[config.mk]
export PLATFORM = ihp-sg13g2
export DESIGN_NAME = alu_execute_stage
export DESIGN_NICKNAME = d
export VERILOG_FILES = /design/src/rtl/alu_execute_stage.sv
export SDC_FILE = /design/constraint.sdc
export NUM_CORES = 1
export LEC_CHECK = 0
export ABC_AREA = 1
export BUFFER_PORTS_ARGS = -buffer_cell sg13g2_buf_1
export CORE_ASPECT_RATIO = 0.6
export CORE_UTILIZATION = 25
export DETAILED_ROUTE_END_ITERATION = 8
export PLACE_DENSITY = 0.5
export SYNTH_ARGS = -nofsm -noshare
export SYNTH_HDL_FRONTEND = slang
export SYNTH_SLANG_ARGS = --single-unit
[constraint.sdc]
create_clock -name clk -period 3.5 [get_ports clk]
set_input_delay 0.875 -clock clk [delete_from_list [all_inputs] [get_ports clk]]
set_output_delay 0.875 -clock clk [all_outputs]
set_load 0.01 [all_outputs]
[src/rtl/alu_execute_stage.sv]
// Execute stage for a 4-bit ALU. Single-cycle logic/arith ops complete in one cycle;
// MULT (shift-add) and DIV (restoring) iterate for four BUSY cycles before DONE.
module alu_execute_stage (
  input  logic       clk,
  input  logic       reset,
  input  logic       In_Valid,
  output logic       In_Ready,
  input  logic [3:0] A,
  input  logic [3:0] B,
  input  logic       Enable_AND,
  input  logic       Enable_NAND,
  input  logic       Enable_OR,
  input  logic       Enable_NOR,
  input  logic       Enable_XOR,
  input  logic       Enable_XNOR,
  input  logic       Enable_NOT,
  input  logic       Enable_ADD,
  input  logic       Enable_SUB,
  input  logic       Enable_MULT,
  input  logic       Enable_DIV,
  input  logic       Enable_SHIFT,
  output logic       Out_Valid,
  input  logic       Out_Ready,
  output logic [7:0] Result,
  output logic       Carry,
  output logic       Zero,
  output logic       Error
);

  typedef enum logic [1:0] {IDLE, BUSY, DONE} state_t;

  state_t     r_state;
  logic [3:0] r_a;
  logic [3:0] r_b;
  logic       r_isDiv;
  logic [1:0] r_iter;
  logic [7:0] r_prod;
  logic [4:0] r_rem;
  logic [3:0] r_quo;

  logic [11:0] w_en;
  logic        w_oneHot;
  logic        w_iterative;
  logic [4:0]  w_sum;
  logic [7:0]  w_result;
  logic        w_carry;
  logic        w_error;
  logic [7:0]  w_addend;
  logic [7:0]  w_nextProd;
  logic [4:0]  w_shift;
  logic [5:0]  w_diff;
  logic        w_fits;
  logic [4:0]  w_nextRem;
  logic [3:0]  w_nextQuo;
  logic [7:0]  w_iterResult;

  assign w_en = {Enable_SHIFT, Enable_DIV, Enable_MULT, Enable_SUB, Enable_ADD, Enable_NOT,
                 Enable_XNOR, Enable_XOR, Enable_NOR, Enable_OR, Enable_NAND, Enable_AND};
  assign w_oneHot    = (w_en != 12'd0) && ((w_en & (w_en - 12'd1)) == 12'd0);
  assign w_iterative = w_oneHot && (Enable_MULT || (Enable_DIV && (B != 4'd0)));
  assign w_sum       = {1'b0, A} + {1'b0, B};

  assign In_Ready = (r_state == IDLE);

  // Result of every op that finishes at the accept edge, taken straight from the inputs.
  always_comb begin
    w_result = 8'h00;
    w_carry  = 1'b0;
    w_error  = 1'b0;
    if (!w_oneHot) begin
      w_error = 1'b1;
    end else begin
      case (w_en)
        12'h001: w_result = {4'h0, A & B};
        12'h002: w_result = {4'h0, ~(A & B)};
        12'h004: w_result = {4'h0, A | B};
        12'h008: w_result = {4'h0, ~(A | B)};
        12'h010: w_result = {4'h0, A ^ B};
        12'h020: w_result = {4'h0, ~(A ^ B)};
        12'h040: w_result = {4'h0, ~A};
        12'h080: begin
          w_result = {4'h0, w_sum[3:0]};
          w_carry  = w_sum[4];
        end
        12'h100: begin
          w_result = {4'h0, A - B};
          w_carry  = (A < B);
        end
        12'h400: begin
          w_result = 8'hFF;
          w_error  = 1'b1;
        end
        12'h800: w_result = {4'h0, A} << B[1:0];
        default: w_result = 8'h00;
      endcase
    end
  end

  assign w_addend   = r_b[r_iter] ? ({4'h0, r_a} << r_iter) : 8'h00;
  assign w_nextProd = r_prod + w_addend;

  // Remainder stays below the divisor, so its low nibble plus the next dividend bit fits in 5 bits.
  assign w_shift      = {r_rem[3:0], r_quo[3]};
  assign w_diff       = {1'b0, w_shift} - {2'b00, r_b};
  assign w_fits       = ~w_diff[5];
  assign w_nextRem    = w_fits ? w_diff[4:0] : w_shift;
  assign w_nextQuo    = {r_quo[2:0], w_fits};
  assign w_iterResult = r_isDiv ? {w_nextRem[3:0], w_nextQuo} : w_nextProd;

  always_ff @(posedge clk) begin
    if (reset) begin
      r_state   <= IDLE;
      Out_Valid <= 1'b0;
      Result    <= 8'h00;
      Carry     <= 1'b0;
      Zero      <= 1'b0;
      Error     <= 1'b0;
      r_a       <= 4'd0;
      r_b       <= 4'd0;
      r_isDiv   <= 1'b0;
      r_iter    <= 2'd0;
      r_prod    <= 8'h00;
      r_rem     <= 5'd0;
      r_quo     <= 4'd0;
    end else begin
      case (r_state)
        IDLE: begin
          if (In_Valid) begin
            r_a     <= A;
            r_b     <= B;
            r_isDiv <= Enable_DIV;
            r_iter  <= 2'd0;
            r_prod  <= 8'h00;
            r_rem   <= 5'd0;
            r_quo   <= A;
            if (w_iterative) begin
              r_state <= BUSY;
            end else begin
              r_state   <= DONE;
              Out_Valid <= 1'b1;
              Result    <= w_result;
              Carry     <= w_carry;
              Zero      <= (w_result == 8'h00);
              Error     <= w_error;
            end
          end
        end
        BUSY: begin
          r_iter <= r_iter + 2'd1;
          if (r_isDiv) begin
            r_rem <= w_nextRem;
            r_quo <= w_nextQuo;
          end else begin
            r_prod <= w_nextProd;
          end
          if (r_iter == 2'd3) begin
            r_state   <= DONE;
            Out_Valid <= 1'b1;
            Result    <= w_iterResult;
            Carry     <= 1'b0;
            Zero      <= (w_iterResult == 8'h00);
            Error     <= 1'b0;
          end
        end
        DONE: begin
          if (Out_Ready) begin
            r_state   <= IDLE;
            Out_Valid <= 1'b0;
          end
        end
        default: begin
          r_state   <= IDLE;
          Out_Valid <= 1'b0;
        end
      endcase
    end
  end

endmodule

==> flow_summary.ini, run 1 <==
[sta]
relSlewSlack_pct = 85.6
setup_viol = 0
rsz0062_at_grt = false
finalCritPeriodShare_pct = 72.0
slew_viol_final = 0
finalHoldViolCount = 0
drv_fanout = 0
tns_ns = 0
max_freq_ghz = 0.397
fin_crit_ns = 2.52
clock_skew_ns = 0.00230
worst_slew_pin_slew_ns = 0.361

[critical_path]
critPathCaptureType = flip-flop
cp.required_ns = 3.55
cpMaxStageDelayCell = nor2_1
cp_cell_sequence = buf_1, nor2_2, nand2_2, nor2_2, nand2_2, nor2_1, a21oi_1, nor3_1, nand3_1, nor2_1, nand2_1, nand2_2, nor2_2, buf_1, buf_1, o21ai_1, a21oi_1
start_kind = input port
crit_type = in2reg
cp.arrival_ns = 2.57
max_stage_delay_ns = 0.16
crit_fanout = 8

[detailed_routing]
via_per_inst = 5.56
wl_metal2_um = 6040
antenna_left = 0
drt-wirelength-per-cell_um = 25.0
dr_total_vias = 3304
dr_wl_metal3_um = 8760
wl_um = 14900
drtPass1Iterations = 4
drcViolationCount = 0
metal4_length_um = 54
drtIter0Drc = 136

[grt]
grt_max_degree = 9
grt_busiest_layer = Metal3
grt_use_metal3_pct = 12.1
grt_pass1_vias = 3690
grt_overflow = 0
antenna_found_initial = 0
grtUsagemetal4_pct = 0
grt_usage_pct = 5.61
grt_pass1_wl_um = 23300
grt_util_metal2_pct = 9.94

[layout]
drive_above_1_share_pct = 8.25
area_growth_pct = 11.8
fin_nets = 613
antenna_cells = 0
fin_util_pct = 28.9
layout_common_cells = 89 x nand2_1, 70 x inv_1, 61 x a21oi_1
layout_commonest_cell = nand2_1

[clocking]
clockBufferDepth = 2
cts_inserted_buffers = 9
cts.sinks = 41
clock_latency_ns = 0.18
cts_tree = built
cts_resized = 0
clk_pin_slew_ns = 0.03
cts_root_buf = buf_8
htreeDepth = 3
cts_setup_buffers = 0
holdBufCountCts = 0

[placement]
dp_hpwl_um = 12500
place.gp.congestion = 0.507
portBuffers = 36

[synthesis]
synth_area_mm2 = 0.00609
netlist_instances = 504
synth_area_leader_cell = dfrbpq_1
ys_ff_latch = 41
yosysSeqAreaShare_pct = 33.0
synth_top_area_share_pct = 33.0
yosys.cell_types.count = 35
synthTopCellsByArea = dfrbpq_1 33%, nand2_1 11%, a21oi_1 9.1%
syn_area_per_cell_um2 = 12.1
yosys_warnings = 1

[hold_path]
hp-class = reg2reg

[floorplan]
start_util_pct = 25.8
dieHeight_um = 156
die_w_um = 236
core_mm2 = 0.0236
die_area_mm2 = 0.0369
rows = 31
nWellTaps = 0
ioPinCount = 37

[power_and_ir_drop]
power.density_mw_per_mm2 = 213
leakagePower_nw = 1050
peakVddDrop_uv = 3310

[run_status]
status = complete, no violations

[job]
cap_viol_max_count = 0
-- synthesized netlist by cell type (all sizes together) --
cell,number
a21o,4
a22oi,4
nor2,47
mux2,2
a221oi,3
nand3b,2
nor4,4
nand3,23
dfrbpq,41
a21oi,64
buf,19
nand4,5
inv,67
nand2,107
tiehi,1
xnor2,10
nor3,14
nor2b,4
and3,3
o21ai,56
nand2b,13
xor2,8
and2,3
-- metrics by stage --
stage	cells	power (W)	area, um2	setup WS (ns)	hold slack (ns)
final	594	0.00145	6810	0.981	0.306
after global routing	594	0.00154	6810	0.763	0.334
after CTS	594	0.00147	6810	1.01	0.306
after detailed placement	578	0.00113	6560	0.811	0.297
after global placement	578	0.00113	6560	0.903	0.293
after floorplan	544	0.00102	6380	1.36	0.282
-- registers in the layout, summed over array words and instances, names as in the netlist --
name	count
r_quo	4
Result	8
Out_Valid	1
r_state	2
Error	1
Carry	1
r_a	4
Zero	1
r_prod	8
r_iter	2
r_rem	4
r_isDiv	1
r_b	4
-- report_power, final --
part           internal [W]  switching [W]
clock network      0.000195       0.000137
logic              0.000119       0.000237
registers          0.000729      0.0000361
total               0.00104       0.000410
-- cell families after synthesis --
logic type | count (synthesis) | share of synthesized area (%)
compound gates | 131 | 20.4
xor+xnor | 18 | 4.29
buf+inv | 86 | 9.66
flops | 41 | 33.0
mux | 2 | 0.596
other cells | 1 | 0.119
simple gates | 225 | 31.9
-- cell type report --
class | instances | area (um2)
Fill cell | 1691 | 16800
Multi-Input combinational cell | 376 | 3480
Sequential cell | 41 | 2010
Timing Repair Buffer | 53 | 385
Inverter | 67 | 383
Tie cell | 41 | 298
Clock buffer | 9 | 212
Clock inverter | 7 | 38.1
-- worst paths after layout --
| kind | start | to | slack (ns) | depth (start not counted) |
|---|---|---|---|---|
| worst min-delay path | r_rem[3]$_SDFFE_PP0P_ | r_rem[3]$_SDFFE_PP0P_ | 0.31 | 2 |
| worst max register to register | r_iter[0]$_SDFFE_PP0P_ | Zero$_SDFFE_PP0P_ | 1.42 | 16 |
| worst min register to register | r_rem[3]$_SDFFE_PP0P_ | r_rem[3]$_SDFFE_PP0P_ | 0.31 | 2 |
| worst max-delay path | Enable_AND | Result[1]$_SDFFE_PP0P_ | 0.98 | 17 |
-- worst max-delay path, delay by kind of cell --
kind / cells / cell delay (ns)
buffers and inverters: 3 / 0.40
and+or+nand+nor: 11 / 1.04
AOI/OAI and AO/OA: 3 / 0.27
-- routing by layer --
metal   part of all wire (%)  vias up
Metal5                     0        -
Metal4                  0.36        0
Metal3                    59       12
Metal2                    41     1472
Metal1                     -     1820
Note: power is estimated with default switching activity, not from simulation.
==> inputs of run 2 (changes only) <==
- ABC_AREA: 1 -> 0
- PLACE_DENSITY: 0.5 -> 0.49
- clock period: 3.5 -> 2.4 ns (I/O delays scaled with it)
==> flow_summary.ini, run 2 <==
[clocking]
clockBufferDepth = 2
cts_root_buf = buf_8
cts_inserted_buffers = 9
holdBufCountCts = 0
cts.sinks = 41
htreeDepth = 3
cts_tree = built
clk_pin_slew_ns = 0.03
clock_latency_ns = 0.18

[sta]
finalCritPeriodShare_pct = 94.5
clock_skew_ns = 0.00526
tns_ns = 0
slew_viol_final = 0
fin_crit_ns = 2.27
finalHoldViolCount = 0
setup_ws_ns = 0.131
worst_slew_pin_slew_ns = 0.437
relSlewSlack_pct = 82.6
drv_fanout = 0
rsz0062_at_grt = false
max_freq_ghz = 0.441
setup_viol = 0

[synthesis]
syn_area_per_cell_um2 = 12.2
synth_area_mm2 = 0.00752
yosysSeqAreaShare_pct = 26.7
synth_area_leader_cell = dfrbpq_1
synthTopCellsByArea = dfrbpq_1 27%, a21oi_1 7.5%, nand2_1 7.2%
synth_ff_type = dfrbpq_1
ys_top_cells_by_count = 75 x nand2_1, 75 x nor2_1, 62 x a21oi_1, 48 x o21ai_1, 41 x dfrbpq_1
netlist_instances = 616
yosys_warnings = 1
yosys.cell_types.count = 36
ys_ff_latch = 41
synth_top_area_share_pct = 26.7

[placement]
place.gp.congestion = 0.506
dp_hpwl_um = 17000
place_ws_ns = 0.0238
portBuffers = 36

[grt]
grt_pass1_wl_um = 31700
grt_pass1_vias = 4852
grt_usage_pct = 6.35
antenna_found_initial = 0
grt_max_degree = 9
grt_overflow = 0

[detailed_routing]
dr_wl_metal3_um = 12400
via_per_inst = 6.21
drtIter0Drc = 194
antenna_left = 0
dr_total_vias = 4518
drtPass1Iterations = 4
wl_metal2_um = 7930
drt-wirelength-per-cell_um = 28.3
drcViolationCount = 0
wl_um = 20600
metal4_length_um = 312

[critical_path]
crit_buf_inv = 2
cp.required_ns = 2.47
cp_cell_sequence = buf_1, or4_1, buf_1, nor4_1, nor3_1, nand4_1, nand2_1, nor4_1, nand4_1, nor4_2, a21o_1
crit_type = in2reg
cpMaxStageDelayCell = or4_1
cp.arrival_ns = 2.34
start_kind = input port
critPathCaptureType = flip-flop
critical-path-top-delay-family = simple AND/OR/NAND/NOR gates
crit_fanout = 8
max_stage_delay_ns = 0.30

[floorplan]
ioPinCount = 37
start_util_pct = 25.5
nWellTaps = 0
die_w_um = 259
rows = 35
dieHeight_um = 169
die_area_mm2 = 0.0438
core_mm2 = 0.0295

[layout]
fin_util_pct = 28.3
fill_cells = 2106
fin_nets = 747
drive_above_1_share_pct = 3.98
layout_common_cells = 97 x buf_1, 75 x nor2_1, 75 x nand2_1
largest_registers = Result (8), r_prod (8)
layout_commonest_cell = buf_1
antenna_cells = 0
area_growth_pct = 11.2

[job]
cap_viol_max_count = 0

[power_and_ir_drop]
power.switching_w = 0.000463
peakVddDrop_uv = 7090
leakagePower_nw = 1330
p_seq_share_pct = 54.3
p_comb_share_pct = 18.3
internal_power_w = 0.00137
power.density_mw_per_mm2 = 220
p_clk_share_pct = 27.3
sw_frac_of_total_pct = 25.2

[hold_path]
hp-class = reg2reg

[run_status]
status = complete, no violations
run 2: changes by cell type after synthesis, moves of 13 or more:
cell      previous run  this run
inv_1               63        24
a221oi_1             3        16
nand2_1             89        75
nor2_1              40        75
a21o_1               4        19
buf_1               12        39
nor2b_1              2        18
nand2_2             18         0
a22oi_1              4        17
run 2: power by group through the flow:
stage          Combinational (W)  Clock [W]  Sequential [W]
2_1_floorplan           0.000238          0        0.000995
3_3_place_gp            0.000335          0         0.00101
3_5_place_dp            0.000331          0         0.00101
4_1_cts                 0.000333   0.000512        0.000999
5_1_grt                 0.000375   0.000542         0.00100
6_report                0.000337   0.000502        0.000999
run 2: path summary, 6_finish.rpt:
| path | cells after the start | from | slack, ns | endpoint |
|---|---|---|---|---|
| worst max-delay path | 11 | Enable_ADD | 0.13 | Zero$_SDFFE_PP0P_ |
| worst min-delay path | 2 | Result[4]$_SDFFE_PP0P_ | 0.30 | Result[4]$_SDFFE_PP0P_ |
| worst max register to register | 12 | r_iter[1]$_SDFFE_PP0P_ | 0.20 | Zero$_SDFFE_PP0P_ |
| worst min register to register | 2 | Result[4]$_SDFFE_PP0P_ | 0.30 | Result[4]$_SDFFE_PP0P_ |
run 2: cells by family after synthesis:
family          Yosys count  share of synthesized area [%]
other cells               1                         0.0966
flops                    41                           26.7
mux                      10                           2.41
compound gates          164                           22.4
simple gates            304                           35.7
buf+inv                  77                           8.96
xor+xnor                 19                           3.67
run 2: area by class of cell:
cell class                      instances  area, um2  area share (%)
Inverter                               24        131            1.56
Timing Repair Buffer                  109        833            9.96
Multi-Input combinational cell        497       4840            57.9
Sequential cell                        41       2010            24.0
Clock buffer                            9        212            2.54
Clock inverter                          7       38.1           0.456
Tie cell                               41        298            3.56
run 2: metrics by stage:
stage / std cells / hold slack, ns / total power (W) / instance area [um2]
final: 728 / 0.300 / 0.00184 / 8360
after global routing: 728 / 0.320 / 0.00192 / 8360
after CTS: 726 / 0.304 / 0.00184 / 8330
after detailed placement: 710 / 0.286 / 0.00134 / 8080
after global placement: 710 / 0.291 / 0.00134 / 8080
after floorplan: 656 / 0.273 / 0.00123 / 7810
run 2: what timing repair did:
action | in CTS | in global routing
setup buffers | 0 | 2
gates resized for setup | 0 | 1
endpoints found under the setup margin | 0 | 2
run 2: worst min-delay path, delay by kind of cell (launching register included):
family / cells / cell delay, ns
AND/OR/NAND/NOR: 1 / 0.03
flip-flops: 1 / 0.17
AO/OA/AOI/OAI: 1 / 0.05
run 2: metal layers:
layer / global-route usage, % / up-vias / part of all wire (%)
Metal5: 0 / - / 0.024
Metal1: - / 2353 / -
Metal3: 14.0 / 62 / 60
Metal2: 10.9 / 2101 / 38
Metal4: 0 / 2 / 1.5
==> inputs of run 3 (changes only) <==
==> constraint.sdc (replaced) <==
create_clock -name clk -period 2.4 [get_ports clk]
set_input_delay 0.24 -clock clk [delete_from_list [all_inputs] [get_ports clk]]
set_output_delay 0.24 -clock clk [all_outputs]
set_load 0.01 [all_outputs]
==> flow_summary.ini, run 3 (synthesis results as in run 2) <==
[sta]
max_freq_ghz = 0.459
tns_ns = 0
setup_viol = 0
fin_crit_ns = 2.18
rsz0062_at_grt = false
worst_slew_pin_slew_ns = 0.508
finalCritPeriodShare_pct = 90.8
slew_viol_final = 0
relSlewSlack_pct = 79.7
finalHoldViolCount = 0
clock_skew_ns = 0.00271
drv_fanout = 0

[power_and_ir_drop]
leakagePower_nw = 1350
p_total_w = 0.00183
power.density_mw_per_mm2 = 225
peakVddDrop_uv = 9280

[clocking]
clockBufferDepth = 2
cts.sinks = 41
clock_latency_ns = 0.18
cts_tree = built
cts_root_buf = buf_8
cts_inserted_buffers = 9
holdBufCountCts = 0
htreeDepth = 3
clk_pin_slew_ns = 0.03
cts_setup_buffers = 0
cts_resized = 0

[critical_path]
cp.required_ns = 2.46
critical-path-top-delay-family = simple AND/OR/NAND/NOR gates
start_kind = flip-flop
crit_buf_inv = 2
crit_type = reg2reg
crit_fanout = 8
critPathCaptureType = flip-flop
path_common_cell = nor4_2
max_stage_delay_ns = 0.29
cpMaxStageDelayCell = a221oi_1
cp_cell_sequence = buf_2, and3_1, a22oi_1, and2_1, a221oi_1, nor3_1, buf_1, and4_1, nor4_2, nand4_1, nor4_2, a21o_1
cp.arrival_ns = 2.24

[layout]
area_growth_pct = 8.28
fill_cells = 2092
fin_nets = 721
drive_above_1_share_pct = 2.85
layout_common_cells = 80 x buf_1, 75 x nor2_1, 75 x nand2_1
antenna_cells = 0
layout_commonest_cell = buf_1
finalNonFillerCells = 702
largest_registers = Result (8), r_prod (8)

[grt]
antenna_found_initial = 0
grt_max_degree = 9
grt_pass1_vias = 4716
grt_overflow = 0
grt_pass1_wl_um = 30700
grt_usage_pct = 6.10

[floorplan]
ioPinCount = 37
nWellTaps = 0
core_mm2 = 0.0295
die_area_mm2 = 0.0438
rows = 35
start_util_pct = 25.5
die_w_um = 259
dieHeight_um = 169

[detailed_routing]
drcViolationCount = 0
drtPass1Iterations = 4
dr_total_vias = 4458
antenna_left = 0
drt-wirelength-per-cell_um = 28.1
wl_um = 19700
drtIter0Drc = 231
via_per_inst = 6.35

[hold_path]
hp-class = in2reg

[placement]
portBuffers = 36
place.gp.congestion = 0.493
dp_cells = 686
dp_hpwl_um = 16200

[run_status]
status = complete, no violations

[job]
cap_viol_max_count = 0
run 3: cell count changes in the layout (fill, tap and decap cells not counted), sizes merged:
cell	change
buf	-26
run 3: worst paths after layout:
check                          from                      to  slack, ns  cells past startpoint
max          r_iter[1]$_SDFFE_PP0P_       Zero$_SDFFE_PP0P_       0.22                     12
max reg2reg  r_iter[1]$_SDFFE_PP0P_       Zero$_SDFFE_PP0P_       0.22                     12
min                            A[1]     r_a[1]$_SDFFE_PP0P_       0.25                      3
min reg2reg  r_prod[6]$_SDFFE_PP0P_  r_prod[6]$_SDFFE_PP0P_       0.30                      2
run 3: layout make-up:
cell class / count / area [um2] / area share [%]
Clock buffer: 9 / 212 / 2.61
Clock inverter: 7 / 38.1 / 0.468
Inverter: 24 / 131 / 1.60
Multi-Input combinational cell: 497 / 4840 / 59.5
Sequential cell: 41 / 2010 / 24.7
Tie cell: 41 / 298 / 3.66
Timing Repair Buffer: 83 / 613 / 7.53
run 3: per-layer routing:
metal | GRT usage, % | vias to the layer above | wire length (um)
Metal1 | - | 2299 | -
Metal2 | 10.7 | 2088 | 7650
Metal3 | 13.3 | 69 | 11700
Metal4 | 0 | 2 | 335
Metal5 | 0 | - | 19
run 3: report_power, final:
part | internal (W) | switching (W)
registers | 0.000972 | 0.0000269
clock network | 0.000285 | 0.000225
logic | 0.000110 | 0.000212
total | 0.00137 | 0.000463
run 3: per-stage QoR:
| stage | util [%] | setup slack, ns | cell area [um2] | hold WS (ns) |
|---|---|---|---|---|
| after floorplan | - | 0.471 | 7810 | 0.273 |
| after global placement | 26.7 | 0.297 | 7880 | 0.292 |
| after detailed placement | 26.7 | 0.207 | 7880 | 0.294 |
| after CTS | 27.5 | 0.189 | 8130 | 0.237 |
| after global routing | 27.6 | 0.0745 | 8140 | 0.265 |
| final | 27.6 | 0.221 | 8140 | 0.253 |
run 3: worst reg2reg max path: cells and delay by family, from the launching register on:
family                 cells  stage delay, ns
buffers and inverters      2            0.28
flip-flops                 1            0.26
AND/OR/NAND/NOR            7            0.99
AO/OA/AOI/OAI              3            0.53
